### config.mk
export PLATFORM = ihp-sg13g2
export DESIGN_NAME = axil_arbiter_2to1
export DESIGN_NICKNAME = d
export VERILOG_FILES = /design/src/rtl/axil_arb_pkg.sv /design/src/rtl/rr_arb2.sv /design/src/rtl/axil_arbiter_2to1.sv
export SDC_FILE = /design/constraint.sdc
export NUM_CORES = 1
export LEC_CHECK = 0
export BUFFER_PORTS_ARGS = -buffer_cell sg13g2_buf_2
export CAP_MARGIN = 0
export CELL_PAD_IN_SITES_DETAIL_PLACEMENT = 0
export CELL_PAD_IN_SITES_GLOBAL_PLACEMENT = 1
export CORE_AREA = 18 18 151 141
export CTS_BUF_LIST = sg13g2_buf_8
export DETAILED_ROUTE_END_ITERATION = 10
export DIE_AREA = 0 0 169 159
export GPL_TIMING_DRIVEN = 0
export PLACE_DENSITY_LB_ADDON = 0.05
export SYNTH_ARGS = -nofsm -noshare
export SYNTH_HDL_FRONTEND = slang
export SYNTH_SLANG_ARGS = --single-unit
### constraint.sdc
create_clock -name axi_aclk -period 2.5 [get_ports axi_aclk]
set_input_delay 0.375 -clock axi_aclk [delete_from_list [all_inputs] [get_ports axi_aclk]]
set_output_delay 0.375 -clock axi_aclk [all_outputs]
set_load 0.05 [all_outputs]
### src/rtl/axil_arb_pkg.sv
`default_nettype none
// ============================================================================
// Module  : axil_arb_pkg
// Brief   : Shared state and grant encodings for the 2:1 AXI-Lite arbiter.
// Rev     : 1.0
// ============================================================================
package axil_arb_pkg;

    typedef enum logic [1:0] {
        W_IDLE = 2'd0,
        W_ADDR = 2'd1,
        W_RESP = 2'd2
    } wstate_t;

    typedef enum logic [1:0] {
        R_IDLE = 2'd0,
        R_ADDR = 2'd1,
        R_DATA = 2'd2
    } rstate_t;

    typedef enum logic {
        GNT_S0 = 1'b0,
        GNT_S1 = 1'b1
    } gnt_t;

endpackage
`default_nettype wire

### src/rtl/rr_arb2.sv
`default_nettype none
// ============================================================================
// Module  : rr_arb2
// Brief   : Two-requester round-robin picker with a registered tie-break pointer.
// Rev     : 1.0
// ============================================================================
module rr_arb2
    import axil_arb_pkg::*;
(
    input  logic       clk,
    input  logic       rst_n,
    input  logic [1:0] i_req,
    input  logic       i_advance,
    input  logic       i_served,
    output logic       o_winner
);

    // Pointer names the requester that wins the next tie; it flips away from
    // whoever was just served, so reset value GNT_S0 lets s0 win the first tie.
    gnt_t r_prio;
    logic w_winner;

    always_ff @(posedge clk or negedge rst_n) begin
        if (!rst_n) begin
            r_prio <= GNT_S0;
        end else if (i_advance) begin
            r_prio <= (i_served == GNT_S1) ? GNT_S0 : GNT_S1;
        end
    end

    always_comb begin
        w_winner = GNT_S0;
        case (i_req)
            2'b01:   w_winner = GNT_S0;
            2'b10:   w_winner = GNT_S1;
            2'b11:   w_winner = r_prio;
            default: w_winner = GNT_S0;
        endcase
    end

    assign o_winner = w_winner;

endmodule
`default_nettype wire

### src/rtl/axil_arbiter_2to1.sv
`default_nettype none
// ============================================================================
// Module  : axil_arbiter_2to1
// Brief   : 2:1 AXI-Lite arbiter, independent round-robin write and read paths.
// Rev     : 1.0
// ============================================================================
module axil_arbiter_2to1
    import axil_arb_pkg::*;
#(
    parameter int DATA_WIDTH = 32,
    parameter int ADDR_WIDTH = 8,
    parameter int RESP_WIDTH = 3,
    parameter int STRB_WIDTH = DATA_WIDTH/8+1
) (
    input  logic                  axi_aclk,
    input  logic                  axi_aresetn,
    input  logic [ADDR_WIDTH-1:0] s0_axi_awaddr,
    input  logic                  s0_axi_awvalid,
    output logic                  s0_axi_awready,
    input  logic [DATA_WIDTH-1:0] s0_axi_wdata,
    input  logic [STRB_WIDTH-1:0] s0_axi_wstrb,
    input  logic                  s0_axi_wvalid,
    output logic                  s0_axi_wready,
    output logic [RESP_WIDTH-1:0] s0_axi_bresp,
    output logic                  s0_axi_bvalid,
    input  logic                  s0_axi_bready,
    input  logic [ADDR_WIDTH-1:0] s0_axi_araddr,
    input  logic                  s0_axi_arvalid,
    output logic                  s0_axi_arready,
    output logic [DATA_WIDTH-1:0] s0_axi_rdata,
    output logic [RESP_WIDTH-1:0] s0_axi_rresp,
    output logic                  s0_axi_rvalid,
    input  logic                  s0_axi_rready,
    input  logic [ADDR_WIDTH-1:0] s1_axi_awaddr,
    input  logic                  s1_axi_awvalid,
    output logic                  s1_axi_awready,
    input  logic [DATA_WIDTH-1:0] s1_axi_wdata,
    input  logic [STRB_WIDTH-1:0] s1_axi_wstrb,
    input  logic                  s1_axi_wvalid,
    output logic                  s1_axi_wready,
    output logic [RESP_WIDTH-1:0] s1_axi_bresp,
    output logic                  s1_axi_bvalid,
    input  logic                  s1_axi_bready,
    input  logic [ADDR_WIDTH-1:0] s1_axi_araddr,
    input  logic                  s1_axi_arvalid,
    output logic                  s1_axi_arready,
    output logic [DATA_WIDTH-1:0] s1_axi_rdata,
    output logic [RESP_WIDTH-1:0] s1_axi_rresp,
    output logic                  s1_axi_rvalid,
    input  logic                  s1_axi_rready,
    output logic [ADDR_WIDTH-1:0] m0_axi_awaddr,
    output logic                  m0_axi_awvalid,
    input  logic                  m0_axi_awready,
    output logic [DATA_WIDTH-1:0] m0_axi_wdata,
    output logic [STRB_WIDTH-1:0] m0_axi_wstrb,
    output logic                  m0_axi_wvalid,
    input  logic                  m0_axi_wready,
    input  logic [RESP_WIDTH-1:0] m0_axi_bresp,
    input  logic                  m0_axi_bvalid,
    output logic                  m0_axi_bready,
    output logic [ADDR_WIDTH-1:0] m0_axi_araddr,
    output logic                  m0_axi_arvalid,
    input  logic                  m0_axi_arready,
    input  logic [DATA_WIDTH-1:0] m0_axi_rdata,
    input  logic [RESP_WIDTH-1:0] m0_axi_rresp,
    input  logic                  m0_axi_rvalid,
    output logic                  m0_axi_rready
);

    wstate_t r_wstate, w_wstate_nxt;
    rstate_t r_rstate, w_rstate_nxt;
    logic    r_wgnt, r_rgnt, r_aw_done, r_w_done;
    logic    w_wwin, w_rwin;
    logic    w_aw_hs, w_w_hs, w_b_hs, w_ar_hs, w_r_hs;
    logic    w_sel_bready, w_sel_rready;
    logic [1:0] w_wreq, w_rreq;

    assign w_wreq = {s1_axi_awvalid & s1_axi_wvalid, s0_axi_awvalid & s0_axi_wvalid};
    assign w_rreq = {s1_axi_arvalid, s0_axi_arvalid};

    assign w_sel_bready = (r_wgnt == GNT_S1) ? s1_axi_bready : s0_axi_bready;
    assign w_sel_rready = (r_rgnt == GNT_S1) ? s1_axi_rready : s0_axi_rready;

    assign w_aw_hs = m0_axi_awvalid & m0_axi_awready;
    assign w_w_hs  = m0_axi_wvalid & m0_axi_wready;
    assign w_b_hs  = m0_axi_bvalid & m0_axi_bready;
    assign w_ar_hs = m0_axi_arvalid & m0_axi_arready;
    assign w_r_hs  = m0_axi_rvalid & m0_axi_rready;

    rr_arb2 u_wr_arb (
        .clk       (axi_aclk),
        .rst_n     (axi_aresetn),
        .i_req     (w_wreq),
        .i_advance (w_b_hs),
        .i_served  (r_wgnt),
        .o_winner  (w_wwin)
    );

    rr_arb2 u_rd_arb (
        .clk       (axi_aclk),
        .rst_n     (axi_aresetn),
        .i_req     (w_rreq),
        .i_advance (w_r_hs),
        .i_served  (r_rgnt),
        .o_winner  (w_rwin)
    );

    always_ff @(posedge axi_aclk or negedge axi_aresetn) begin
        if (!axi_aresetn) begin
            r_wstate  <= W_IDLE;
            r_rstate  <= R_IDLE;
            r_wgnt    <= GNT_S0;
            r_rgnt    <= GNT_S0;
            r_aw_done <= 1'b0;
            r_w_done  <= 1'b0;
        end else begin
            r_wstate <= w_wstate_nxt;
            r_rstate <= w_rstate_nxt;
            if (r_wstate == W_IDLE && |w_wreq) r_wgnt <= w_wwin;
            if (r_rstate == R_IDLE && |w_rreq) r_rgnt <= w_rwin;
            if (w_b_hs) begin
                r_aw_done <= 1'b0;
                r_w_done  <= 1'b0;
            end else begin
                if (w_aw_hs) r_aw_done <= 1'b1;
                if (w_w_hs)  r_w_done  <= 1'b1;
            end
        end
    end

    always_comb begin
        w_wstate_nxt = r_wstate;
        case (r_wstate)
            W_IDLE:  if (|w_wreq) w_wstate_nxt = W_ADDR;
            W_ADDR:  if ((r_aw_done | w_aw_hs) & (r_w_done | w_w_hs)) w_wstate_nxt = W_RESP;
            W_RESP:  if (w_b_hs) w_wstate_nxt = W_IDLE;
            default: w_wstate_nxt = W_IDLE;
        endcase
    end

    always_comb begin
        w_rstate_nxt = r_rstate;
        case (r_rstate)
            R_IDLE:  if (|w_rreq) w_rstate_nxt = R_ADDR;
            R_ADDR:  if (w_ar_hs) w_rstate_nxt = R_DATA;
            R_DATA:  if (w_r_hs) w_rstate_nxt = R_IDLE;
            default: w_rstate_nxt = R_IDLE;
        endcase
    end

    // Payloads are forwarded only while granted so m0 stays quiet (zero) otherwise.
    always_comb begin
        m0_axi_awaddr  = '0;
        m0_axi_awvalid = 1'b0;
        m0_axi_wdata   = '0;
        m0_axi_wstrb   = '0;
        m0_axi_wvalid  = 1'b0;
        m0_axi_bready  = 1'b0;
        s0_axi_awready = 1'b0;
        s0_axi_wready  = 1'b0;
        s0_axi_bvalid  = 1'b0;
        s1_axi_awready = 1'b0;
        s1_axi_wready  = 1'b0;
        s1_axi_bvalid  = 1'b0;
        if (r_wstate == W_ADDR) begin
            if (r_wgnt == GNT_S1) begin
                m0_axi_awaddr  = s1_axi_awaddr;
                m0_axi_wdata   = s1_axi_wdata;
                m0_axi_wstrb   = s1_axi_wstrb;
                m0_axi_awvalid = s1_axi_awvalid & ~r_aw_done;
                m0_axi_wvalid  = s1_axi_wvalid & ~r_w_done;
                s1_axi_awready = m0_axi_awready & ~r_aw_done;
                s1_axi_wready  = m0_axi_wready & ~r_w_done;
            end else begin
                m0_axi_awaddr  = s0_axi_awaddr;
                m0_axi_wdata   = s0_axi_wdata;
                m0_axi_wstrb   = s0_axi_wstrb;
                m0_axi_awvalid = s0_axi_awvalid & ~r_aw_done;
                m0_axi_wvalid  = s0_axi_wvalid & ~r_w_done;
                s0_axi_awready = m0_axi_awready & ~r_aw_done;
                s0_axi_wready  = m0_axi_wready & ~r_w_done;
            end
        end
        if (r_wstate == W_RESP) begin
            m0_axi_bready = w_sel_bready;
            if (r_wgnt == GNT_S1) s1_axi_bvalid = m0_axi_bvalid;
            else                  s0_axi_bvalid = m0_axi_bvalid;
        end
    end

    always_comb begin
        m0_axi_araddr  = '0;
        m0_axi_arvalid = 1'b0;
        m0_axi_rready  = 1'b0;
        s0_axi_arready = 1'b0;
        s0_axi_rvalid  = 1'b0;
        s1_axi_arready = 1'b0;
        s1_axi_rvalid  = 1'b0;
        if (r_rstate == R_ADDR) begin
            if (r_rgnt == GNT_S1) begin
                m0_axi_araddr  = s1_axi_araddr;
                m0_axi_arvalid = s1_axi_arvalid;
                s1_axi_arready = m0_axi_arready;
            end else begin
                m0_axi_araddr  = s0_axi_araddr;
                m0_axi_arvalid = s0_axi_arvalid;
                s0_axi_arready = m0_axi_arready;
            end
        end
        if (r_rstate == R_DATA) begin
            m0_axi_rready = w_sel_rready;
            if (r_rgnt == GNT_S1) s1_axi_rvalid = m0_axi_rvalid;
            else                  s0_axi_rvalid = m0_axi_rvalid;
        end
    end

    assign s0_axi_bresp = m0_axi_bresp;
    assign s1_axi_bresp = m0_axi_bresp;
    assign s0_axi_rdata = m0_axi_rdata;
    assign s1_axi_rdata = m0_axi_rdata;
    assign s0_axi_rresp = m0_axi_rresp;
    assign s1_axi_rresp = m0_axi_rresp;

endmodule
`default_nettype wire

==> metrics.yaml, run 1 <==
power:
  ir_drop_mv: 7.634
  leakage_nw: 663.4
  powerDensity_nw_per_um2: 404.8
hold_path:
  hp-class: "reg2reg"
  holdCritStartpoint: "r_rstate[1]$_DFFE_PN0P_"
  worstHoldEndpoint: "r_rstate[0]$_DFFE_PN0P_"
  whs_path_depth: 1
timing:
  max_freq_mhz: 599.3
  fin_crit_sh_pct: 66.75
  tightestPinTransition_ns: 0.2459
  finalHoldViolations: 0
  final.setup.tns_ns: 0
  setup_viol: 0
  slew_headroom_pct: 90.19
  slew_violations: 0
  drv_fanout: 0
  period_minus_slack_ns: 1.669
  rsz0062_at_grt: "false"
  clock_skew_ns: 0.0009820
global_route:
  antenna_found_initial: 0
  grt_pass1_vias: 2926
  grt_pass1_wl_um: 22820
  track_usage_pct: 7.564
  grt_max_degree: 9
  grt-ovfl-total: 0
cells_and_area:
  n_antenna_cell: 0
  drive_above_1_share_pct: 43.64
  final_nets: 784
  final_cell_mix: "buf_2 (267), nand2_1 (113), buf_1 (112)"
  final_common_cell: "buf_2"
  syn_to_final_growth_pct: 84.45
  fillers: 1167
  fin_cells: 621
route:
  wl_per_cell_um: 26.23
  wirelength_um: 16290
  first_pass_iters: 4
  dr_wl_metal3_um: 6573
  drt-initial-drc-count: 109
  antenna_left: 0
  drcViolationCount: 0
  vias: 2860
  viasPerCell: 4.605
  wl_metal4_um: 69
  topRoutingLayerUsed: "Metal4"
  metal2_length_um: 9647
cts:
  cts_hold_buffers: 0
  cts_tree: "done"
  clockBufferDepth: 2
  h-tree-depth: 1
  cts_root_buffer: "buf_8"
  clkLatencyLatePin_ns: 0.12
  cts_setup_buffers: 0
  cts_resized: 0
  cts_buffers: 3
  cts_sinks: 10
  clk_pin_slew_worst_paths_ns: 0.02
setup_path:
  crit_arrival_ns: 1.29
  r2r_cells: 4
  path_class: "reg2out"
  cp-end-kind: "output pin"
  cp_max_fo: 8
  ff2ff_setup_slack_ns: 1.56
  rr_startpoint: "r_wstate[1]$_DFFE_PN0P_"
  worstReg2RegEnd: "u_wr_arb.r_prio$_DFFE_PN0P_"
  required_ns: 2.12
  startpoint_type: "register"
status:
  status: "completed"
synthesis:
  yosysSeqAreaShare_pct: 15.78
  synth_simple_gate_area_share_pct: 37.00
  synthDistinctLibCells: 19
  syn_area_per_cell_um2: 9.323
  synth_top_area_share_pct: 26.42
  synth_warnings: 1
  ys_ff_latch: 10
  syn_area_um2: 3104
  synth-xor-area-share_pct: 0
  synth_comb_area_leader: "simple AND/OR/NAND/NOR gates"
  muxShareOfSynthArea_pct: 3.507
  synth_compound_area_share_pct: 19.69
  synth_cells: 333
  synth_nets: 494
  synth_area_leaders: "nand2_1 (26%), buf_1 (22%), a21oi_1 (17%), dfrbpq_1 (16%), mux2_1 (3.5%)"
  synth_top_area_cell: "nand2_1"
floorplanning:
  die_w_um: 169
  start_util_pct: 19.37
  rows: 32
  core_um2: 16020
  top_level_ports: 305
  die_area_um2: 26870
  die_height_um: 159
  taps: 0
run:
  timing.max_cap.violations: 0
place:
  dp_hpwl_um: 14860
  gp_congestion: 0.5431
  dpl.cell_count: 618
  io_buffer_count: 266
## state kept, by name, summed over array words and instances, names as in the netlist
signal / count
u_rd_arb.r_prio: 1
r_wgnt: 1
r_rgnt: 1
r_rstate: 2
r_aw_done: 1
r_w_done: 1
u_wr_arb.r_prio: 1
r_wstate: 2
## worst max-delay path, cell delays in order (launching register included)
cell and delay [ns]:
dfrbpq_1 0.18, buf_8 0.09, buf_2 0.08, buf_1 0.17, buf_1 0.14, buf_1 0.17
nand2_1 0.08, a21oi_1 0.08, buf_2 0.17
## metrics by stage
step           total power [mW]  utilization [%]  hold WS, ns  area, um2  setup WS [ns]
2_1_floorplan             1.571                -       0.2567       3104          1.194
3_3_place_gp              2.144            34.43       0.2820       5518          1.114
3_5_place_dp              2.209            35.29       0.2769       5655         0.9242
4_1_cts                   2.346            35.73       0.2865       5726         0.7906
5_1_grt                   2.486            35.73       0.3072       5726         0.6735
6_report                  2.318            35.73       0.2811       5726         0.8313
## where the power goes
part           switching (mW)  internal, mW
Combinational            1.30         0.548
Clock                  0.0408        0.0882
Sequential             0.0288         0.307
Total                    1.37         0.944
## synth_stat cells
library cell,n
a21o_1,1
a21oi_1,59
a221oi_1,1
a22oi_1,2
and2_1,4
and3_1,5
buf_1,93
buf_2,1
buf_8,1
dfrbpq_1,10
inv_1,7
mux2_1,6
nand2_1,113
nand2b_1,2
nand3_1,5
nor2_1,9
nor2b_1,7
nor3_1,4
o21ai_1,3
## cell type report
class	count	area (um2)	area share, %
Timing Repair Buffer	285	2551	44.55
Multi-Input combinational cell	221	1869	32.64
Buffer	95	707.6	12.36
Sequential cell	10	489.9	8.555
Inverter	7	38.10	0.6654
Clock buffer	3	70.76	1.236
## cells by family (layout without fill, tap and decap cells)
logic type / after synthesis / after routing
AOI/OAI and AO/OA: 66 / 66
buffers and inverters: 102 / 390
DFF: 10 / 10
muxes: 6 / 6
and+or+nand+nor: 149 / 149
## layer usage
metal,vias up,GRT usage [%]
Metal5,-,0
Metal3,16,10.99
Metal2,1263,20.32
Metal1,1581,-
Metal4,0,0
## worst max-delay path by stage
stage	to	from	slack, ns	cells after the start
4_1_cts	m0_axi_awaddr[0]	r_wstate[0]$_DFFE_PN0P_	0.79	7
3_3_place_gp	m0_axi_awaddr[0]	r_wstate[0]$_DFFE_PN0P_	1.11	5
6_report	m0_axi_wdata[26]	r_wgnt$_DFFE_PN0P_	0.83	8
5_1_grt	m0_axi_awaddr[0]	r_wstate[1]$_DFFE_PN0P_	0.67	7
3_5_place_dp	m0_axi_awaddr[0]	r_wstate[0]$_DFFE_PN0P_	0.92	7
2_1_floorplan	s1_axi_arready	r_rgnt$_DFFE_PN0P_	1.19	3
Note: power is estimated with default switching activity, not from simulation.
==> run 2, diff against run 1 <==
--- a/config.mk
+++ b/config.mk
@@ -5,14 +5,15 @@
 export SDC_FILE = /design/constraint.sdc
 export NUM_CORES = 1
 export LEC_CHECK = 0
+export ABC_AREA = 1
 export BUFFER_PORTS_ARGS = -buffer_cell sg13g2_buf_2
 export CAP_MARGIN = 0
 export CELL_PAD_IN_SITES_DETAIL_PLACEMENT = 0
 export CELL_PAD_IN_SITES_GLOBAL_PLACEMENT = 1
-export CORE_AREA = 18 18 151 141
+export CORE_AREA = 18 18 156 146
 export CTS_BUF_LIST = sg13g2_buf_8
 export DETAILED_ROUTE_END_ITERATION = 10
-export DIE_AREA = 0 0 169 159
+export DIE_AREA = 0 0 174 164
 export GPL_TIMING_DRIVEN = 0
 export PLACE_DENSITY_LB_ADDON = 0.05
 export SYNTH_ARGS = -nofsm -noshare
==> constraint.sdc (replaced) <==
create_clock -name axi_aclk -period 1.7 [get_ports axi_aclk]
set_input_delay 0.255 -clock axi_aclk [delete_from_list [all_inputs] [get_ports axi_aclk]]
set_output_delay 0.255 -clock axi_aclk [all_outputs]
set_load 0.05 [all_outputs]
==> run 2 against run 1 <==
Sequential share of layout area fell by 0.15 points. Clock skew rose by 0.0014 ns. Die area rose by 6.2%. Global-route usage fell by 0.59 points. First-iteration DRC count fell by 7.3%. Combinational power rose by 43%. Largest power group unchanged. Highest routed layer unchanged.
==> metrics.yaml, run 2 <==
hold_path:
  hp-class: "reg2reg"
  worstHoldEndpoint: "u_rd_arb.r_prio$_DFFE_PN0P_"
  holdCritStartpoint: "u_rd_arb.r_prio$_DFFE_PN0P_"
  whs_path_depth: 2
setup_path:
  startpoint_type: "register"
  rr_startpoint: "r_wstate[0]$_DFFE_PN0P_"
  r2r_cells: 8
  crit_arrival_ns: 1.30
  ff2ff_setup_slack_ns: 0.80
  worstReg2RegEnd: "r_wstate[1]$_DFFE_PN0P_"
  path_class: "reg2out"
  cp_max_fo: 8
  crit_start: "r_wstate[0]$_DFFE_PN0P_"
  required_ns: 1.44
  cp-end-kind: "output pin"
synthesis:
  yosysMostFrequentCell: "buf_1"
  synth_cells: 350
  muxShareOfSynthArea_pct: 0
  synth-xor-area-share_pct: 0
  synth_common_cells: "buf_1 (76), inv_1 (70), nand2_1 (63)"
  synth_compound_area_share_pct: 22.58
  synth_comb_area_leader: "buffers and inverters"
  yosysSeqAreaShare_pct: 15.31
  synth_top_area_share_pct: 17.30
  synth_nets: 511
  synth_simple_gate_area_share_pct: 25.69
  syn_area_per_cell_um2: 9.139
  synthDistinctLibCells: 22
  synth_ff_type: "dfrbpq_1"
  syn_area_um2: 3199
  synth_area_leaders: "o21ai_1 (17%), buf_1 (17%), dfrbpq_1 (15%), nand2_1 (14%), inv_1 (12%)"
  ys_ff_latch: 10
  synth_warnings: 1
  synth_top_area_cell: "o21ai_1"
route:
  metal2_length_um: 10040
  antenna_left: 0
  wirelength_um: 16110
  dr_wl_metal3_um: 5889
  drcViolationCount: 0
  drt-initial-drc-count: 101
  vias: 2757
  topRoutingLayerUsed: "Metal4"
  viasPerCell: 4.355
  wl_metal4_um: 183
  first_pass_iters: 4
  wl_per_cell_um: 25.45
timing:
  slew_violations: 0
  slew_headroom_pct: 90.02
  setup_viol: 0
  clock_skew_ns: 0.002421
  fin_crit_sh_pct: 91.70
  final.setup.tns_ns: 0
  drv_fanout: 0
  tightestPinTransition_ns: 0.2503
  period_minus_slack_ns: 1.559
  finalHoldViolations: 0
  rsz0062_at_grt: "false"
  max_freq_mhz: 641.5
power:
  power_frac_comb_pct: 78.5
  clock_power_share_pct: 5.6
  switching_share_pct: 57.22
  p_switching_mw: 1.935
  leakage_nw: 728.6
  powerDensity_nw_per_um2: 577.8
  internal_power_mw: 1.446
  ir_drop_mv: 5.845
  p_seq_share_pct: 15.9
  total_power_mw: 3.381
cells_and_area:
  final_cell_mix: "buf_2 (270), buf_1 (81), inv_1 (70)"
  syn_to_final_growth_pct: 82.93
  drive_above_1_share_pct: 49.45
  n_antenna_cell: 0
  fillers: 1282
  final_common_cell: "buf_2"
  final_nets: 796
  reg.largest.list: "r_rstate (2), r_wstate (2)"
status:
  status: "completed"
floorplanning:
  top_level_ports: 305
  rows: 33
  die_area_um2: 28540
  taps: 0
  core_um2: 17180
  die_w_um: 174
  die_height_um: 164
  start_util_pct: 18.61
cts:
  cts_tree: "done"
  clk_pin_slew_worst_paths_ns: 0.03
  cts_buffers: 3
  clockBufferDepth: 2
  cts_setup_buffers: 0
  clkLatencyLatePin_ns: 0.13
  cts_sinks: 10
  cts_hold_buffers: 0
  h-tree-depth: 1
  cts_root_buffer: "buf_8"
  cts_resized: 4
global_route:
  grt_pass1_wl_um: 21740
  grt-ovfl-total: 0
  grt_pass1_vias: 2701
  antenna_found_initial: 0
  grt_max_degree: 9
  track_usage_pct: 6.970
place:
  io_buffer_count: 266
  dp_hpwl_um: 14880
  gp_congestion: 0.5831
run:
  timing.max_cap.violations: 0
-- run 2: changes by cell type after synthesis, sizes merged, moves of 6 or more --
cell / delta
mux2: -6
o21ai: +58
nand2: -38
buf: -6
a21oi: -43
inv: +66
-- run 2: cell type report --
cell class,instances,area (um2),share of cell area (%)
buffer,89,754.8,12.90
multi-input combinational,178,1544,26.39
clock buffer,3,70.76,1.209
inverter,73,410.1,7.008
timing repair buffer,280,2580,44.09
sequential,10,491.7,8.403
-- run 2: through the flow --
step | hold WS, ns | setup WS (ns) | util [%] | area, um2 | cells
finish | 0.2832 | 0.1411 | 34.05 | 5851 | 633
global route | 0.3111 | 0.002428 | 34.05 | 5851 | 633
CTS | 0.2877 | 0.01473 | 33.72 | 5795 | 633
detailed placement | 0.2793 | 0.04056 | 33.25 | 5714 | 630
global placement | 0.2820 | 0.4846 | 32.66 | 5612 | 616
floorplan | 0.2657 | 0.4276 | - | 3199 | 350
-- run 2: kinds of logic after synthesis --
kind of cell,count (synthesis)
flops,10
simple gates,100
buf+inv,162
compound gates,78
-- run 2: how the worst max path moves through the flow --
stage | end | slack (ns)
2_1_floorplan | s1_axi_arready | 0.43
3_3_place_gp | m0_axi_wdata[22] | 0.48
3_5_place_dp | m0_axi_wdata[22] | 0.04
4_1_cts | m0_axi_wdata[27] | 0.01
5_1_grt | m0_axi_wdata[29] | 0.002
6_report | m0_axi_wdata[5] | 0.14
-- run 2: layer usage --
| layer | global-route usage [%] | vias to the layer above |
|---|---|---|
| Metal2 | 19.66 | 1179 |
| Metal5 | 0 | - |
| Metal4 | 0 | 0 |
| Metal3 | 9.625 | 19 |
| Metal1 | - | 1559 |
-- run 2: power groups by stage --
stage,combinational [mW],sequential (mW),clock (mW)
floorplan,1.81,0.522,0
global placement,2.58,0.539,0
detailed placement,2.63,0.538,0
CTS,2.64,0.538,0.193
global route,2.86,0.551,0.203
finish,2.65,0.536,0.190
-- run 2: critical path, stage by stage (launching register included) --
cell      delay [ns]
dfrbpq_1        0.22
nand2_2         0.11
nor2_2          0.11
buf_8           0.10
buf_4           0.12
buf_8           0.08
buf_1           0.14
nand2_1         0.08
o21ai_1         0.05
buf_2           0.17
==> run 3, diff against run 2 <==
--- a/config.mk
+++ b/config.mk
@@ -5,15 +5,14 @@
 export SDC_FILE = /design/constraint.sdc
 export NUM_CORES = 1
 export LEC_CHECK = 0
-export ABC_AREA = 1
 export BUFFER_PORTS_ARGS = -buffer_cell sg13g2_buf_2
 export CAP_MARGIN = 0
 export CELL_PAD_IN_SITES_DETAIL_PLACEMENT = 0
 export CELL_PAD_IN_SITES_GLOBAL_PLACEMENT = 1
-export CORE_AREA = 18 18 156 146
+export CORE_AREA = 18 18 154 144
 export CTS_BUF_LIST = sg13g2_buf_8
 export DETAILED_ROUTE_END_ITERATION = 10
-export DIE_AREA = 0 0 174 164
+export DIE_AREA = 0 0 172 162
 export GPL_TIMING_DRIVEN = 0
 export PLACE_DENSITY_LB_ADDON = 0.05
 export SYNTH_ARGS = -nofsm -noshare
==> run 3 against run 2 <==
Worst hold slack improved by 0.014 ns. Design area decreased by 2.0%. Final cell count decreased by 1.9%. Power increased by 1.4%. Combinational power increased by 3%. Fmax increased by 1.0%. Routed wire length increased by 2.3%. Via count increased by 2.2%. Critical path type unchanged.
==> metrics.yaml, run 3 (synthesis gave the netlist of run 1 again) <==
cts:
  cts_buffers: 3
  cts_root_buffer: "buf_8"
  clockBufferDepth: 2
  h-tree-depth: 1
  cts_tree: "done"
  clk_pin_slew_worst_paths_ns: 0.02
  clkLatencyLatePin_ns: 0.12
  cts_sinks: 10
  cts_hold_buffers: 0
setup_path:
  rr_startpoint: "r_wstate[1]$_DFFE_PN0P_"
  critPathMaxStageDelay_ns: 0.18
  crit_arrival_ns: 1.29
  ff2ff_setup_slack_ns: 0.75
  path_class: "reg2out"
  required_ns: 1.44
  cp_max_fo: 8
  critical_path.top_delay_family: "buffers and inverters"
  cp_slowest_cell: "dfrbpq_1"
  cpMostUsedCell: "buf_1"
  worstReg2RegEnd: "u_wr_arb.r_prio$_DFFE_PN0P_"
  startpoint_type: "register"
  worst-path-buf-inv: 6
  cp-end-kind: "output pin"
  critical_path.cell_chain: "buf_8 -> buf_2 -> buf_1 -> buf_1 -> buf_1 -> nand2_1 -> a21oi_1 -> buf_2"
  r2r_cells: 4
timing:
  slew_violations: 0
  tightestPinTransition_ns: 0.2201
  clock_skew_ns: 0.0005083
  setup_viol: 0
  rsz0062_at_grt: "false"
  final.setup.tns_ns: 0
  drv_fanout: 0
  slew_headroom_pct: 91.22
  fin_crit_sh_pct: 90.77
  period_minus_slack_ns: 1.543
  finalHoldViolations: 0
  max_freq_mhz: 648.1
hold_path:
  holdCritStartpoint: "r_rstate[1]$_DFFE_PN0P_"
  whs_path_depth: 1
  worstHoldEndpoint: "r_rstate[0]$_DFFE_PN0P_"
  hp-class: "reg2reg"
global_route:
  antenna_found_initial: 0
  grt-ovfl-total: 0
  grt_max_degree: 9
  grt_pass1_vias: 2830
  track_usage_pct: 7.224
  grt_pass1_wl_um: 22460
power:
  internal_power_mw: 1.395
  ir_drop_mv: 15.91
  power_frac_comb_pct: 80.0
  clock_power_share_pct: 5.4
  p_seq_share_pct: 14.5
  total_power_mw: 3.427
  switching_share_pct: 59.27
  leakage_nw: 715.8
  p_switching_mw: 2.031
  powerDensity_nw_per_um2: 597.9
route:
  first_pass_iters: 4
  antenna_left: 0
  drt-initial-drc-count: 88
  viasPerCell: 4.538
  wirelength_um: 16470
  drcViolationCount: 0
  vias: 2818
  wl_per_cell_um: 26.53
floorplanning:
  die_height_um: 162
  die_area_um2: 27860
  top_level_ports: 305
  die_w_um: 172
  rows: 33
  taps: 0
  start_util_pct: 18.39
  core_um2: 16880
cells_and_area:
  fillers: 1241
  final_nets: 784
  syn_to_final_growth_pct: 84.63
  multi_input_area_um2: 1869
  final_common_cell: "buf_2"
  n_antenna_cell: 0
  regArea_um2: 489.9
  reg.largest.list: "r_rstate (2), r_wstate (2)"
  fin_cells: 621
  fin_util_pct: 33.95
  drive_above_1_share_pct: 44.12
  final_cell_mix: "buf_2 (270), nand2_1 (113), buf_1 (109)"
status:
  status: "completed"
place:
  dpl.cell_count: 618
  io_buffer_count: 266
  gp_congestion: 0.5168
  dp_hpwl_um: 15040
run:
  timing.max_cap.violations: 0
run 3: layer usage:
metal   vias up  track usage, %  wire length, um
Metal1     1575               -                -
Metal2     1233           19.39             9884
Metal3       10           10.43             6562
Metal4        0               0               27
Metal5        -               0                0
run 3: final cells by class:
class / count / area share (%)
inverters: 7 / 0.6648
clock buffers: 3 / 1.235
plain buffers: 95 / 12.35
repair buffers: 285 / 44.60
multi-input cells: 221 / 32.61
flip-flops and latches: 10 / 8.547
run 3: power groups by stage:
stage	logic [mW]	registers, mW	clock network [mW]
after floorplan	1.82	0.487	0
after global placement	2.65	0.502	0
after detailed placement	2.76	0.500	0
after CTS	2.77	0.499	0.189
after global routing	2.97	0.507	0.198
final	2.74	0.498	0.186
run 3: worst max path at each step:
| stage | from | endpoint | slack (ns) | depth (start not counted) |
|---|---|---|---|---|
| floorplan | r_rgnt$_DFFE_PN0P_ | s1_axi_arready | 0.51 | 3 |
| global placement | r_wstate[1]$_DFFE_PN0P_ | m0_axi_wstrb[2] | 0.43 | 5 |
| detailed placement | r_wstate[1]$_DFFE_PN0P_ | m0_axi_wstrb[2] | 0.23 | 7 |
| CTS | r_wstate[1]$_DFFE_PN0P_ | m0_axi_wstrb[2] | 0.09 | 7 |
| global route | r_wstate[1]$_DFFE_PN0P_ | m0_axi_wdata[0] | 0.02 | 7 |
| finish | r_wgnt$_DFFE_PN0P_ | m0_axi_wdata[17] | 0.16 | 8 |
run 3: per-stage QoR:
step                      hold WS (ns)  setup slack (ns)  area [um2]
after CTS                       0.2966           0.08735        5726
after global routing            0.3125           0.01580        5732
after floorplan                 0.2567            0.5139        3104
final                           0.2977            0.1569        5732
after detailed placement        0.2906            0.2287        5655
after global placement          0.2878            0.4305        5518
run 3: timing repair:
action	4_1_cts	5_1_grt
gates resized for setup	0	3
setup buffers	0	0
setup endpoints to repair	0	15
